**config.mk**
```make
export PLATFORM = ihp-sg13g2
export DESIGN_NAME = biquad_coeff_loader_flat
export DESIGN_NICKNAME = d
export VERILOG_FILES = /design/src/rtl/biquad_coeff_loader_if.sv /design/src/rtl/biquad_coeff_loader.sv /design/src/flat_wrapper.sv
export SDC_FILE = /design/constraint.sdc
export NUM_CORES = 1
export LEC_CHECK = 0
export BUFFER_PORTS_ARGS = -buffer_cell sg13g2_buf_2
export CORE_AREA = 18 18 236 239
export CTS_BUF_LIST = sg13g2_buf_16
export CTS_CLUSTER_SIZE = 5
export DETAILED_ROUTE_END_ITERATION = 8
export DIE_AREA = 0 0 254 257
export GPL_TIMING_DRIVEN = 0
export PLACE_DENSITY = 0.85
export SLEW_MARGIN = 20
export SYNTH_ARGS = -nofsm -noshare
export SYNTH_HDL_FRONTEND = slang
export SYNTH_SLANG_ARGS = --single-unit
```
**constraint.sdc**
```tcl
create_clock -name clk -period 3.3 [get_ports clk]
set_input_delay 0.33 -clock clk [delete_from_list [all_inputs] [get_ports clk]]
set_output_delay 0.33 -clock clk [all_outputs]
set_load 0.1 [all_outputs]
```
**src/rtl/biquad_coeff_loader_if.sv**
```systemverilog
// SPI pin bundle between the MCU (master) and the biquad coefficient loader (slave).
interface biquad_coeff_loader_if;
  logic sck;
  logic cs_n;
  logic sdi;
  logic sdo;

  modport master (output sck, output cs_n, output sdi, input sdo);
  modport slave  (input sck, input cs_n, input sdi, output sdo);
endinterface

```
**src/rtl/biquad_coeff_loader.sv**
```systemverilog
// SPI-slave loader for Q2.14 biquad coefficients: stages a five-word frame in a
// shadow bank and commits it to the filter only on a sample strobe.
//
// state    | meaning
// ST_IDLE  | cs_n high; waiting for a synchronized cs fall
// ST_SHIFT | cs_n low; sdi shifted in on sck rise, readback shifted out on sck fall
module biquad_coeff_loader #(
  parameter int                         COEFF_W   = 16,
  parameter int                         NUM_COEFF = 5,
  parameter logic signed [COEFF_W-1:0]  RESET_B0  = 16'sd16384
) (
  input  logic                       clk,
  input  logic                       reset,
  biquad_coeff_loader_if.slave       spi,
  input  logic                       sample_strobe,
  output logic signed [COEFF_W-1:0]  b0,
  output logic signed [COEFF_W-1:0]  b1,
  output logic signed [COEFF_W-1:0]  b2,
  output logic signed [COEFF_W-1:0]  a1,
  output logic signed [COEFF_W-1:0]  a2,
  output logic                       coeff_pending,
  output logic                       update_pulse,
  output logic                       frame_err
);

  localparam int             FRAME_W    = COEFF_W * NUM_COEFF;
  localparam logic [6:0]     FRAME_BITS = 7'(FRAME_W);
  localparam logic [6:0]     CNT_MAX    = 7'd127;
  localparam logic [FRAME_W-1:0] RESET_BANK =
    {RESET_B0, {(FRAME_W-COEFF_W){1'b0}}};

  typedef enum logic {ST_IDLE, ST_SHIFT} state_t;

  state_t             state;
  state_t             state_nxt;

  logic [2:0]         sck_sr;
  logic [2:0]         cs_sr;
  logic [1:0]         sdi_sr;
  logic               sck_rise;
  logic               sck_fall;
  logic               cs_fall;
  logic               cs_rise;

  logic               frame_start;
  logic               frame_end;
  logic               shift_in;
  logic               shift_out;
  logic               frame_good;
  logic               commit;

  logic [6:0]         bit_cnt;
  logic [FRAME_W-1:0] rx_sr;
  logic [FRAME_W-1:0] rb_sr;
  logic [FRAME_W-1:0] shadow;

  // cs_n synchronizer resets low so that a cs_n already low when reset is
  // released is not mistaken for a fall; a frame starts only after cs is seen high.
  always_ff @(posedge clk or negedge reset) begin
    if (!reset) begin
      sck_sr <= '0;
      cs_sr  <= '0;
      sdi_sr <= '0;
    end else begin
      sck_sr <= {sck_sr[1:0], spi.sck};
      cs_sr  <= {cs_sr[1:0], spi.cs_n};
      sdi_sr <= {sdi_sr[0], spi.sdi};
    end
  end

  assign sck_rise =  sck_sr[1] & ~sck_sr[2];
  assign sck_fall = ~sck_sr[1] &  sck_sr[2];
  assign cs_fall  = ~cs_sr[1]  &  cs_sr[2];
  assign cs_rise  =  cs_sr[1]  & ~cs_sr[2];

  always_ff @(posedge clk or negedge reset) begin
    if (!reset) begin
      state <= ST_IDLE;
    end else begin
      state <= state_nxt;
    end
  end

  always_comb begin
    state_nxt   = state;
    frame_start = 1'b0;
    frame_end   = 1'b0;
    shift_in    = 1'b0;
    shift_out   = 1'b0;
    case (state)
      ST_IDLE: begin
        if (cs_fall) begin
          state_nxt   = ST_SHIFT;
          frame_start = 1'b1;
        end
      end
      ST_SHIFT: begin
        if (cs_rise) begin
          state_nxt = ST_IDLE;
          frame_end = 1'b1;
        end else begin
          shift_in  = sck_rise;
          shift_out = sck_fall;
        end
      end
      default: state_nxt = ST_IDLE;
    endcase
  end

  assign frame_good = frame_end && (bit_cnt == FRAME_BITS);
  assign commit     = sample_strobe && coeff_pending;

  always_ff @(posedge clk or negedge reset) begin
    if (!reset) begin
      bit_cnt <= '0;
      rx_sr   <= '0;
    end else begin
      if (frame_start) begin
        bit_cnt <= '0;
      end else if (shift_in && (bit_cnt != CNT_MAX)) begin
        bit_cnt <= bit_cnt + 7'd1;
      end
      if (shift_in) begin
        rx_sr <= {rx_sr[FRAME_W-2:0], sdi_sr[1]};
      end
    end
  end

  // Readback holds the active set; clearing it at frame end keeps sdo low while cs is high.
  always_ff @(posedge clk or negedge reset) begin
    if (!reset) begin
      rb_sr <= '0;
    end else if (frame_start) begin
      rb_sr <= {b0, b1, b2, a1, a2};
    end else if (frame_end) begin
      rb_sr <= '0;
    end else if (shift_out) begin
      rb_sr <= {rb_sr[FRAME_W-2:0], 1'b0};
    end
  end

  assign spi.sdo = rb_sr[FRAME_W-1];

  // A commit reads the shadow before a same-edge good frame overwrites it.
  always_ff @(posedge clk or negedge reset) begin
    if (!reset) begin
      b0            <= RESET_B0;
      b1            <= '0;
      b2            <= '0;
      a1            <= '0;
      a2            <= '0;
      shadow        <= RESET_BANK;
      coeff_pending <= 1'b0;
      frame_err     <= 1'b0;
      update_pulse  <= 1'b0;
    end else begin
      update_pulse <= commit;
      if (commit) begin
        b0 <= $signed(shadow[4*COEFF_W +: COEFF_W]);
        b1 <= $signed(shadow[3*COEFF_W +: COEFF_W]);
        b2 <= $signed(shadow[2*COEFF_W +: COEFF_W]);
        a1 <= $signed(shadow[1*COEFF_W +: COEFF_W]);
        a2 <= $signed(shadow[0*COEFF_W +: COEFF_W]);
      end
      if (frame_good) begin
        shadow        <= rx_sr;
        coeff_pending <= 1'b1;
        frame_err     <= 1'b0;
      end else begin
        if (commit) begin
          coeff_pending <= 1'b0;
        end
        if (frame_end) begin
          frame_err <= 1'b1;
        end
      end
    end
  end

endmodule

```
**src/flat_wrapper.sv**
```systemverilog
// flat-port wrapper written by rule: the top's interface ports become plain ports
module biquad_coeff_loader_flat 
#(
  parameter int                         COEFF_W   = 16,
  parameter int                         NUM_COEFF = 5,
  parameter logic signed [COEFF_W-1:0]  RESET_B0  = 16'sd16384
)
  (clk, reset, sample_strobe, b0, b1, b2, a1, a2, coeff_pending, update_pulse, frame_err, spi_sck, spi_cs_n, spi_sdi, spi_sdo);
  biquad_coeff_loader_if spi_i ();
  input  logic clk;
  input  logic reset;
  input  logic sample_strobe;
  output logic signed [COEFF_W-1:0] b0;
  output logic signed [COEFF_W-1:0] b1;
  output logic signed [COEFF_W-1:0] b2;
  output logic signed [COEFF_W-1:0] a1;
  output logic signed [COEFF_W-1:0] a2;
  output logic coeff_pending;
  output logic update_pulse;
  output logic frame_err;
  input wire logic [$bits(spi_i.sck)-1:0] spi_sck;
  input wire logic [$bits(spi_i.cs_n)-1:0] spi_cs_n;
  input wire logic [$bits(spi_i.sdi)-1:0] spi_sdi;
  output wire logic [$bits(spi_i.sdo)-1:0] spi_sdo;
  assign spi_i.sck = spi_sck;
  assign spi_i.cs_n = spi_cs_n;
  assign spi_i.sdi = spi_sdi;
  assign spi_sdo = spi_i.sdo;
  biquad_coeff_loader #(.COEFF_W(COEFF_W), .NUM_COEFF(NUM_COEFF), .RESET_B0(RESET_B0)) u_core (.clk(clk), .reset(reset), .spi(spi_i), .sample_strobe(sample_strobe), .b0(b0), .b1(b1), .b2(b2), .a1(a1), .a2(a2), .coeff_pending(coeff_pending), .update_pulse(update_pulse), .frame_err(frame_err));
endmodule
```
Yosys cells after proc, flatten, opt, wreduce, memory -nomap -nowiden. Cells that the tools add are included.

Register bits: 339. Input port bits: 6. Output and inout bits: 84. Logic and storage cells: 54.

$add $sub $neg: 1. Equality and inequality tests: 2. Muxes and demuxes: 19. Bitwise logic cells: 9. Reduce and logical (&&, ||, !) cells: 7.

Operators by type and width (number): $mux W80 (3); $mux W7 (2); $mux W1 (13); $add A7 B1 Y7 const B (1); $eq A7 B7 Y1 const B (1); $ne A7 B7 Y1 const B (1); $reduce_bool A2 Y1 (3); $not A1 Y1 (5); $and A1 B1 Y1 (4); $logic_and A1 B1 Y1 (3); $reduce_bool A3 Y1 (1); $pmux W1 S2 (1).

Depth between registers and ports, before layout. Gate-level depths: netlist of the first run.

Depth in word-level cells: 7. Mapped depth: 8. Depth with buffers taken out: 4.

Worst setup path after synthesis of the first run. Ideal clock, no wire load.

Path kind: register to register. Start: reg u_core.coeff_pending. End: reg u_core.a1[0]. Setup time: 126 ps. Data arrival time: 1125 ps. Required time: 3174 ps. Slack: 2049 ps. Stages on the path, launching flop included: 5. Path buffers: 2. Clock period less this slack: 1251 ps. Path through: dfrbpq_1 and2_1 buf_2 buf_1 mux2_1.

Word-level cells in the longest chain between the ends: 1.

Ends and longest elaborated chain: from (decl) (line biquad_coeff_loader.sv:21) `output logic coeff_pending,`; from (signal assigned) (line biquad_coeff_loader.sv:153) `coeff_pending <= 1'b0;`; from (signal assigned) (line biquad_coeff_loader.sv:167) `coeff_pending <= 1'b1;`; from (signal assigned) (line biquad_coeff_loader.sv:171) `coeff_pending <= 1'b0;`; $logic_and A1 B1 Y1 (line biquad_coeff_loader.sv:111) `assign commit = sample_strobe && coeff_pending;`; to (signal assigned) (line biquad_coeff_loader.sv:162) `a1 <= $signed(shadow[1*COEFF_W +: COEFF_W]);`; to (decl) (line biquad_coeff_loader.sv:19) `output logic signed [COEFF_W-1:0] a1,`.

Every way passes these cells. A chain may end at the register's enable or synchronous reset.

Worst setup path after layout of the first run.
Start: reg u_core.cs_sr[1]. End: reg u_core.rb_sr[57].

Word-level cells in the longest chain between the ends: 5.

Ends and longest elaborated chain: from (decl) (line biquad_coeff_loader.sv:38) `logic [2:0] cs_sr;`; from (signal assigned) (line biquad_coeff_loader.sv:66) `cs_sr <= {cs_sr[1:0], spi.cs_n};`; $and A1 B1 Y1 or $not A1 Y1 (tied branches) (line biquad_coeff_loader.sv:74, biquad_coeff_loader.sv:73); $mux W1 or $and A1 B1 Y1 (tied branches) (line biquad_coeff_loader.sv:98, biquad_coeff_loader.sv:73); $mux W1, on equally long branches (line biquad_coeff_loader.sv:90, biquad_coeff_loader.sv:92); $mux W80 or $mux W1 (tied branches) (line biquad_coeff_loader.sv:135, biquad_coeff_loader.sv:90); $mux W80 or $reduce_bool A3 Y1 (tied branches); to (signal assigned) (line biquad_coeff_loader.sv:134) `rb_sr <= {b0, b1, b2, a1, a2};`; to (signal assigned) (line biquad_coeff_loader.sv:138) `rb_sr <= {rb_sr[FRAME_W-2:0], 1'b0};`; to (decl) (line biquad_coeff_loader.sv:54) `logic [FRAME_W-1:0] rb_sr;`.

Several ways; a longest one is shown, not always the timed one.

==> impl_metrics.yaml, run 1 <==
status:
  status: "finished with violations"
  failed_checks: "max-fanout violations"
drt:
  avgViaCountPerCell: 6.98
  postRouteAntennaNets: 0
  avgRoutedWirePerCell_microns: 35.6
  route.detailed.drc: 0
  dr_total_vias: 10000
  drt_iter0_drc: 611
  drt-pass1-iter-count: 4
  drt-total-wl_microns: 50900
setup_path:
  worst_setup_path_start_kind: "flop"
  required_ps: 3480
  end_kind: "flop"
  rrSetupSlack_ps: 1420
  critPathKind: "reg -> reg"
  cp.arrival_ps: 2060
  worstPathMaxFanout: 8
sta:
  clock_skew_ps: 17.3
  slew_viol_final: 0
  fin_crit_ps: 1880
  finalSetupViolCount: 0
  max_slew.worst_pin.slew_ps: 505
  drv_fanout: 1
  hold_viol: 0
  hold_slack_ps: 112
  relSlewSlack_pct: 79.9
  fmax_mhz: 532
  finalCritPeriodShare_pct: 56.9
  rsz0062_at_grt: "no"
global_routing:
  grt_overflow: 0
  grt_pass1_vias: 10300
  antenna_found_initial: 0
  grt_max_degree: 17
  grt_pass1_wl_microns: 78200
  groute.usage.overall_pct: 10.3
clock_network:
  cts_sinks: 339
  tritoncts: "built"
  path_clk_slew_ps: 20
  htree_levels: 4
  clock_latency_ps: 320
  cts_setup_buffers: 0
  numCtsBuffers: 85
  clock_path_buffers: 3
  cts_root_buffer: "buf_16"
  post_cts_resized: 0
  postCtsHoldBufs: 0
finish:
  nets: 1427
  multi_input_area_sq_mm: 0.00817
  final-seq-area_sq_mm: 0.0166
  drive_above_1_share_pct: 17.3
  antennaDiodeCount: 0
  fillers: 1699
  syn2layout_area_growth_pct: 22.7
synthesis:
  synth_flop_cell: "dfrbpq_1"
  synth_nets: 1120
  yosysSeqAreaShare_pct: 61.3
  ys_seq_elements: 339
  syn_inst: 1114
  yosys_warnings: 1
  syn-cell-area_sq_mm: 0.0271
  yosysUniqueCellTypes: 27
  synth.avg_cell_area_sq_um: 24.3
floorplanning:
  start_util_pct: 56.9
  rows: 58
  taps: 0
  coreArea_sq_mm: 0.0477
  die_x_microns: 254
  die_area_sq_mm: 0.0653
  die_y_microns: 257
  io_pins: 90
power_and_ir_drop:
  total_power_mw: 12.9
  ir_worst_vdd_v: 0.0239
  powerDensity_mw_per_mm2: 388
  p_leak_nw: 1260
worst_hold_path:
  hold_path.class: "in -> reg"
placed_design:
  place_congestion: 0.467
  hpwl_microns: 34400
  numPortBuffers: 89
run:
  max-cap-violations: 0
-- state kept, by name, summed over array words and instances (netlist names), 2 cells and up --
name	flops
u_core.a1	16
u_core.b2	16
u_core.cs_sr	3
u_core.sck_sr	3
u_core.sdi_sr	2
u_core.b1	16
u_core.b0	16
u_core.shadow	80
u_core.rx_sr	80
u_core.bit_cnt	7
u_core.a2	16
u_core.rb_sr	80
-- final cells by class --
class,count,share of cell area [%]
Sequential cell,339,49.9
Multi-Input combinational cell,532,24.5
Clock buffer,97,13.2
Timing Repair Buffer,220,5.28
Buffer,79,4.32
Inverter,164,2.69
Clock inverter,1,0.0164
-- stage by stage --
step,instances,TNS [ps],area (sq um),utilization [%],setup WS (ps)
2_1_floorplan,1114,0,27100,-,2050
4_1_cts,1432,0,33300,69.8,1420
3_5_place_dp,1334,0,28900,60.6,1440
5_1_grt,1432,0,33300,69.8,1310
6_report,1432,0,33300,69.8,1420
3_3_place_gp,1203,-353080,27900,58.6,-1160
-- worst paths after layout --
check,from,to,cells after the start
max reg2reg,u_core.cs_sr[1],u_core.rb_sr[57],10
max,u_core.cs_sr[1],u_core.rb_sr[57],10
min reg2reg,u_core.sck_sr[0],u_core.sck_sr[1],0
max in group asynchronous,reset,u_core.b0[5],7
min in group asynchronous,reset,u_core.shadow[28],3
min,spi_sdi,u_core.sdi_sr[0],1
-- layout by cell type (no fill, tap or decap), types with 5 or more instances in the layout --
master	instances
buf_8	29
dfrbpq_1	339
mux2_1	317
nand2_1	7
a21oi_1	87
and2_1	5
buf_16	106
buf_1	154
nor3_1	7
buf_2	104
inv_1	163
a221oi_1	82
-- synth_stat cells (3+ instances only) --
cell | instances | area share [%]
dfrbpq_1 | 339 | 61
mux2_1 | 317 | 21
inv_1 | 162 | 3.3
a21oi_1 | 87 | 2.9
a221oi_1 | 82 | 4.4
buf_8 | 29 | 2.5
buf_1 | 23 | 0.62
buf_2 | 15 | 0.50
buf_16 | 9 | 1.5
nand2_1 | 7 | 0.19
nor3_1 | 7 | 0.23
and2_1 | 5 | 0.17
nand2b_1 | 4 | 0.13
nor2_1 | 4 | 0.11
o21ai_1 | 4 | 0.13
buf_4 | 3 | 0.16
-- logic make-up after synthesis --
kind of cell           share of synthesized area (%)
buffers and inverters                           8.61
AO/OA/AOI/OAI                                   7.44
multiplexers                                    21.2
AND/OR/NAND/NOR                                 1.47
flip-flops                                      61.3
-- worst max-delay path, cell delays in order, from the launching register on --
cell and delay, ps:
dfrbpq_1 180, buf_8 90, nor2_2 100, and2_1 130, buf_8 80, buf_8 70, buf_1 380, buf_8 190
buf_1 220, a221oi_1 180, mux2_1 150
-- power by group --
group	switching, mW	total, mW	internal [mW]
Clock	1.55	5.80	4.25
Combinational	0.392	0.821	0.429
Sequential	0.191	6.28	6.08
-- per-layer routing --
layer	share of wire, %	GRT usage [%]	up-vias	wire length [microns]
Metal1	-	-	4833	-
Metal2	55	27.6	4755	27900
Metal3	40	14.5	406	20200
Metal4	5.6	0.830	8	2860
Metal5	0.11	0	-	55
Power figures use the tool's default switching activity.
==> inputs of run 2 (changes only) <==
Settings changed: ABC_AREA set to 1, CORE_AREA 18 18 236 239 to 18 18 237 240, DIE_AREA 0 0 254 257 to 0 0 255 258, PLACE_DENSITY 0.85 to 0.83.
Clock period 3.3 ns to 1.7 ns, I/O delays scaled along.
==> impl_metrics.yaml, run 2 <==
drt:
  dr_wl_metal3_microns: 21000
  avgRoutedWirePerCell_microns: 32.1
  postRouteAntennaNets: 0
  route.detailed.drc: 0
  wl_metal4_microns: 4390
  avgViaCountPerCell: 6.85
  wirelength_metal2_microns: 29300
  drt_iter0_drc: 975
  dr_total_vias: 11700
  drt-total-wl_microns: 54800
  drt-pass1-iter-count: 5
synthesis:
  synth-simple-area-share_pct: 10.9
  yosys_warnings: 1
  synthXorXnorAreaFrac_pct: 0
  yosysUniqueCellTypes: 21
  synth_compound_area_share_pct: 15.1
  syn_inst: 1367
  synth.area.mux_share_pct: 0.363
  synth_top_cell_area_share_pct: 66.5
  synth_most_common_cell: "dfrbpq_1"
  synth_flop_cell: "dfrbpq_1"
  syn-cell-area_sq_mm: 0.0250
  synth_comb_area_leader: "compound AO/OA/AOI/OAI gates"
  synthTopCellsByArea: "dfrbpq_1 (66%), o21ai_1 (8.7%), nand2_1 (7.3%)"
  synth_nets: 1373
  yosysSeqAreaShare_pct: 66.5
  yosys-top-cells-count: "dfrbpq_1 (339), nand2_1 (252), o21ai_1 (239), inv_1 (166), nor2_1 (86)"
  synth.avg_cell_area_sq_um: 18.3
  ys_seq_elements: 339
  yosys.area.top_type: "dfrbpq_1"
finish:
  syn2layout_area_growth_pct: 25.6
  nets: 1699
  fin_area_sq_mm: 0.0314
  final_cell_mix: "dfrbpq_1 (339), nand2_1 (252), o21ai_1 (239)"
  top_regs: "u_core.rb_sr x80, u_core.rx_sr x80, u_core.shadow x80"
  antennaDiodeCount: 0
  fin_util_pct: 65.5
  final_common_cell: "dfrbpq_1"
  final_cells: 1704
  drive_above_1_share_pct: 15.2
placed_design:
  place_congestion: 0.458
  post-place-cells: 1602
  numPortBuffers: 89
  hpwl_microns: 35900
  dp_slack_ps: -170
  dpl_cell_area_sq_mm: 0.0268
setup_path:
  end_kind: "flop"
  critPathKind: "reg -> reg"
  worstPathMaxFanout: 8
  critPathSlowestCell: "dfrbpq_1"
  required_ps: 1860
  worst_setup_path_start_kind: "flop"
  crit_chain: "nand3_1 -> inv_1 -> nor2_1 -> buf_4 -> nand2_2 -> inv_2 -> buf_8 -> buf_4 -> buf_4 -> buf_2 -> nand2_1 -> o21ai_1"
  cp_slowest_stage_delay_ps: 220
  cp_common_cell: "buf_4"
  cp.arrival_ps: 1760
power_and_ir_drop:
  p_clk_share_pct: 42.3
  p_leak_nw: 1340
  total_power_mw: 26.7
  powerDensity_mw_per_mm2: 851
  switchingPower_mw: 5.40
  combPwrFrac_pct: 9.7
  internal_power_mw: 21.3
  p_seq_share_pct: 48.0
  ir_worst_vdd_v: 0.0208
  switching_share_pct: 20.2
global_routing:
  grt_overflow: 0
  groute.usage.overall_pct: 11.0
  antenna_found_initial: 0
  grt_pass1_wl_microns: 84400
  grt_max_degree: 17
  grt_pass1_vias: 11500
sta:
  fin_ws_ps: 103
  max_slew.worst_pin.slew_ps: 311
  finalCritPeriodShare_pct: 93.9
  hold_viol: 0
  relSlewSlack_pct: 87.6
  drv_fanout: 1
  slew_viol_final: 0
  fin_crit_ps: 1600
  fmax_mhz: 626
  clock_skew_ps: 7.46
  tns_ps: 0
  hold_slack_ps: 190
  finalSetupViolCount: 0
clock_network:
  tritoncts: "built"
  htree_levels: 4
  path_clk_slew_ps: 20
  clock_path_buffers: 3
  numCtsBuffers: 85
  cts_root_buffer: "buf_16"
  clock_latency_ps: 310
  cts_setup_buffers: 0
  cts_sinks: 339
floorplanning:
  die_area_sq_mm: 0.0658
  coreArea_sq_mm: 0.0479
  taps: 0
  rows: 58
  die_x_microns: 255
  die_y_microns: 258
  io_pins: 90
  start_util_pct: 52.2
run:
  max-cap-violations: 0
status:
  status: "finished with violations"
  failed_checks: "max-fanout violations"
worst_hold_path:
  hold_path.class: "reg -> reg"
run 2: area by class of cell:
| type | instances | area (sq um) |
|---|---|---|
| Multi-Input combinational cell | 769 | 6580 |
| Sequential cell | 339 | 16600 |
| Clock inverter | 1 | 5.44 |
| Clock buffer | 97 | 4400 |
| Buffer | 90 | 876 |
| Timing Repair Buffer | 239 | 1970 |
| Inverter | 169 | 929 |
| Fill cell | 1975 | 16500 |
run 2: timing repair:
action	CTS	global route
endpoints found under the hold margin	4	0
resized for setup	6	15
endpoints found under the setup margin	73	68
pin swaps	0	2
hold buffers	4	0
run 2: power by group through the flow:
stage | Clock (mW) | Combinational (mW) | Sequential, mW
2_1_floorplan | 0 | 0.994 | 13.5
3_3_place_gp | 0 | 2.29 | 12.9
3_5_place_dp | 0 | 2.49 | 12.9
4_1_cts | 11.3 | 2.58 | 12.8
5_1_grt | 11.6 | 2.78 | 12.9
6_report | 11.3 | 2.59 | 12.8
run 2: kinds of logic after synthesis:
logic type / count (synthesis)
AO/OA/AOI/OAI: 400
buffers and inverters: 259
flip-flops: 339
multiplexers: 5
AND/OR/NAND/NOR: 364
run 2: routing by layer:
metal   part of all wire [%]  vias up  track usage [%]
Metal1                     -     5445                -
Metal2                    54     5571             30.3
Metal3                    38      647             14.7
Metal4                   8.0       14            0.975
Metal5                  0.12        -           0.0157
run 2: worst paths after layout:
| check | from | end | slack, ps | cells past startpoint |
|---|---|---|---|---|
| min | u_core.sck_sr[0] | u_core.sck_sr[1] | 190 | 0 |
| max | u_core.cs_sr[1] | u_core.rb_sr[53] | 100 | 12 |
| max in group asynchronous | reset | u_core.b0[3] | 620 | 5 |
| max reg2reg | u_core.cs_sr[1] | u_core.rb_sr[53] | 100 | 12 |
| min reg2reg | u_core.sck_sr[0] | u_core.sck_sr[1] | 190 | 0 |
| min in group asynchronous | reset | u_core.shadow[21] | 380 | 3 |
run 2: worst max-delay path: cells and delay by family (launching register included):
kind | cells | cell delay (ps)
flip-flops | 1 | 220
AND/OR/NAND/NOR | 4 | 360
buffers and inverters | 7 | 780
AO/OA/AOI/OAI | 1 | 80
==> inputs of run 3 (changes only) <==
--- a/config.mk
+++ b/config.mk
@@ -11,3 +11,3 @@
 export CTS_BUF_LIST = sg13g2_buf_16
-export CTS_CLUSTER_SIZE = 5
+export CTS_CLUSTER_SIZE = 7
 export DETAILED_ROUTE_END_ITERATION = 8
--- a/constraint.sdc
+++ b/constraint.sdc
@@ -3,2 +3,2 @@
 set_output_delay 0.17 -clock clk [all_outputs]
-set_load 0.1 [all_outputs]
+set_load 0.02 [all_outputs]
==> impl_metrics.yaml, run 3 (synthesis results as in run 2) <==
global_routing:
  grt_overflow: 0
  grt_max_degree: 9
  grt_pass1_vias: 11000
  antenna_found_initial: 0
  grt_pass1_wl_microns: 78100
  groute.usage.overall_pct: 10.0
floorplanning:
  die_x_microns: 255
  io_pins: 90
  rows: 58
  taps: 0
  coreArea_sq_mm: 0.0479
  die_area_sq_mm: 0.0658
  start_util_pct: 52.2
  die_y_microns: 258
drt:
  route.detailed.drc: 0
  drt-pass1-iter-count: 5
  drt-total-wl_microns: 50100
  avgViaCountPerCell: 6.59
  avgRoutedWirePerCell_microns: 30.0
  drt_iter0_drc: 967
  postRouteAntennaNets: 0
  dr_total_vias: 11000
power_and_ir_drop:
  p_leak_nw: 1360
  powerDensity_mw_per_mm2: 758
  ir_worst_vdd_v: 0.0218
setup_path:
  cp.arrival_ps: 1710
  required_ps: 1840
  end_kind: "flop"
  worstPathMaxFanout: 8
  critPathKind: "reg -> reg"
  worst_setup_path_start_kind: "flop"
placed_design:
  numPortBuffers: 89
  dpl_cell_area_sq_mm: 0.0268
  place_congestion: 0.458
  hpwl_microns: 35900
sta:
  hold_slack_ps: 49.4
  finalSetupViolCount: 0
  hold_viol: 0
  slew_viol_final: 0
  finalCritPeriodShare_pct: 92.9
  clock_skew_ps: 7.49
  max_slew.worst_pin.slew_ps: 338
  fmax_mhz: 633
  drv_fanout: 0
  fin_crit_ps: 1580
  rsz0062_at_grt: "no"
  relSlewSlack_pct: 86.5
finish:
  fillers: 2195
  fin_area_sq_mm: 0.0299
  final_common_cell: "dfrbpq_1"
  nets: 1671
  drive_above_1_share_pct: 13.3
  syn2layout_area_growth_pct: 19.7
  final_cell_mix: "dfrbpq_1 (339), nand2_1 (252), o21ai_1 (239)"
  antennaDiodeCount: 0
  top_regs: "u_core.rb_sr x80, u_core.rx_sr x80, u_core.shadow x80"
run:
  max-cap-violations: 0
clock_network:
  cts_root_buffer: "buf_16"
  numCtsBuffers: 58
  htree_levels: 3
  cts_setup_buffers: 0
  path_clk_slew_ps: 20
  tritoncts: "built"
  clock_latency_ps: 280
  clock_path_buffers: 3
  cts_sinks: 339
status:
  status: "finished, final reports clean"
worst_hold_path:
  hold_path.class: "in -> reg"
==> run 3: final timing paths <==
kind	from	slack, ps	end	depth (start not counted)
setup / recovery	u_core.cs_sr[1]	120	u_core.rb_sr[66]	7
hold / removal	sample_strobe	50	u_core.coeff_pending	2
setup reg to reg	u_core.cs_sr[1]	120	u_core.rb_sr[66]	7
hold reg to reg	u_core.sck_sr[0]	190	u_core.sck_sr[1]	0
max in group asynchronous	reset	580	u_core.shadow[65]	5
min in group asynchronous	reset	440	u_core.shadow[20]	3
==> run 3: per-layer routing <==
layer	global-route usage, %	up-vias	wire length (microns)
Metal3	13.7	432	19700
Metal5	0	-	24
Metal1	-	5376	-
Metal4	0.574	6	2940
Metal2	27.5	5206	27400
==> run 3: layout make-up <==
| class | count | area [sq um] | area share, % |
|---|---|---|---|
| buffer | 90 | 876 | 2.93 |
| clock buffer | 65 | 2950 | 9.86 |
| clock inverter | 1 | 10.9 | 0.0364 |
| inverter | 169 | 929 | 3.11 |
| multi-input combinational | 769 | 6580 | 22.0 |
| sequential | 339 | 16600 | 55.6 |
| timing repair buffer | 238 | 1940 | 6.50 |
==> run 3: power by group <==
part           switching [mW]  internal (mW)  total (mW)
registers               0.479           12.3        12.8
clock network            2.46           5.55        8.01
logic                    1.13          0.722        1.85
total                    4.06           18.6        22.7
==> run 3: what timing repair did <==
| action | CTS | global route |
|---|---|---|
| hold endpoints to repair | 3 | 0 |
| hold buffers | 3 | 0 |
| setup endpoints to repair | 62 | 82 |
| gates resized for setup | 5 | 10 |
==> run 3: through the flow <==
step	TNS [ps]	instances	setup WS (ps)	total power, mW	util (%)
2_1_floorplan	0	1367	742	13.8	-
3_3_place_gp	-845950	1456	-2640	14.5	53.9
3_5_place_dp	-3920	1602	-170	14.6	56.1
4_1_cts	0	1671	25.8	22.6	62.4
5_1_grt	0	1671	12.3	23.2	62.4
6_report	0	1671	121	22.7	62.4
==> run 3: worst max-delay path, cell delays in order, from the launching register on <==
cell	delay, ps
dfrbpq_1	220
nor3_2	170
buf_2	140
buf_1	270
buf_1	210
buf_1	190
a22oi_1	130
o21ai_1	120
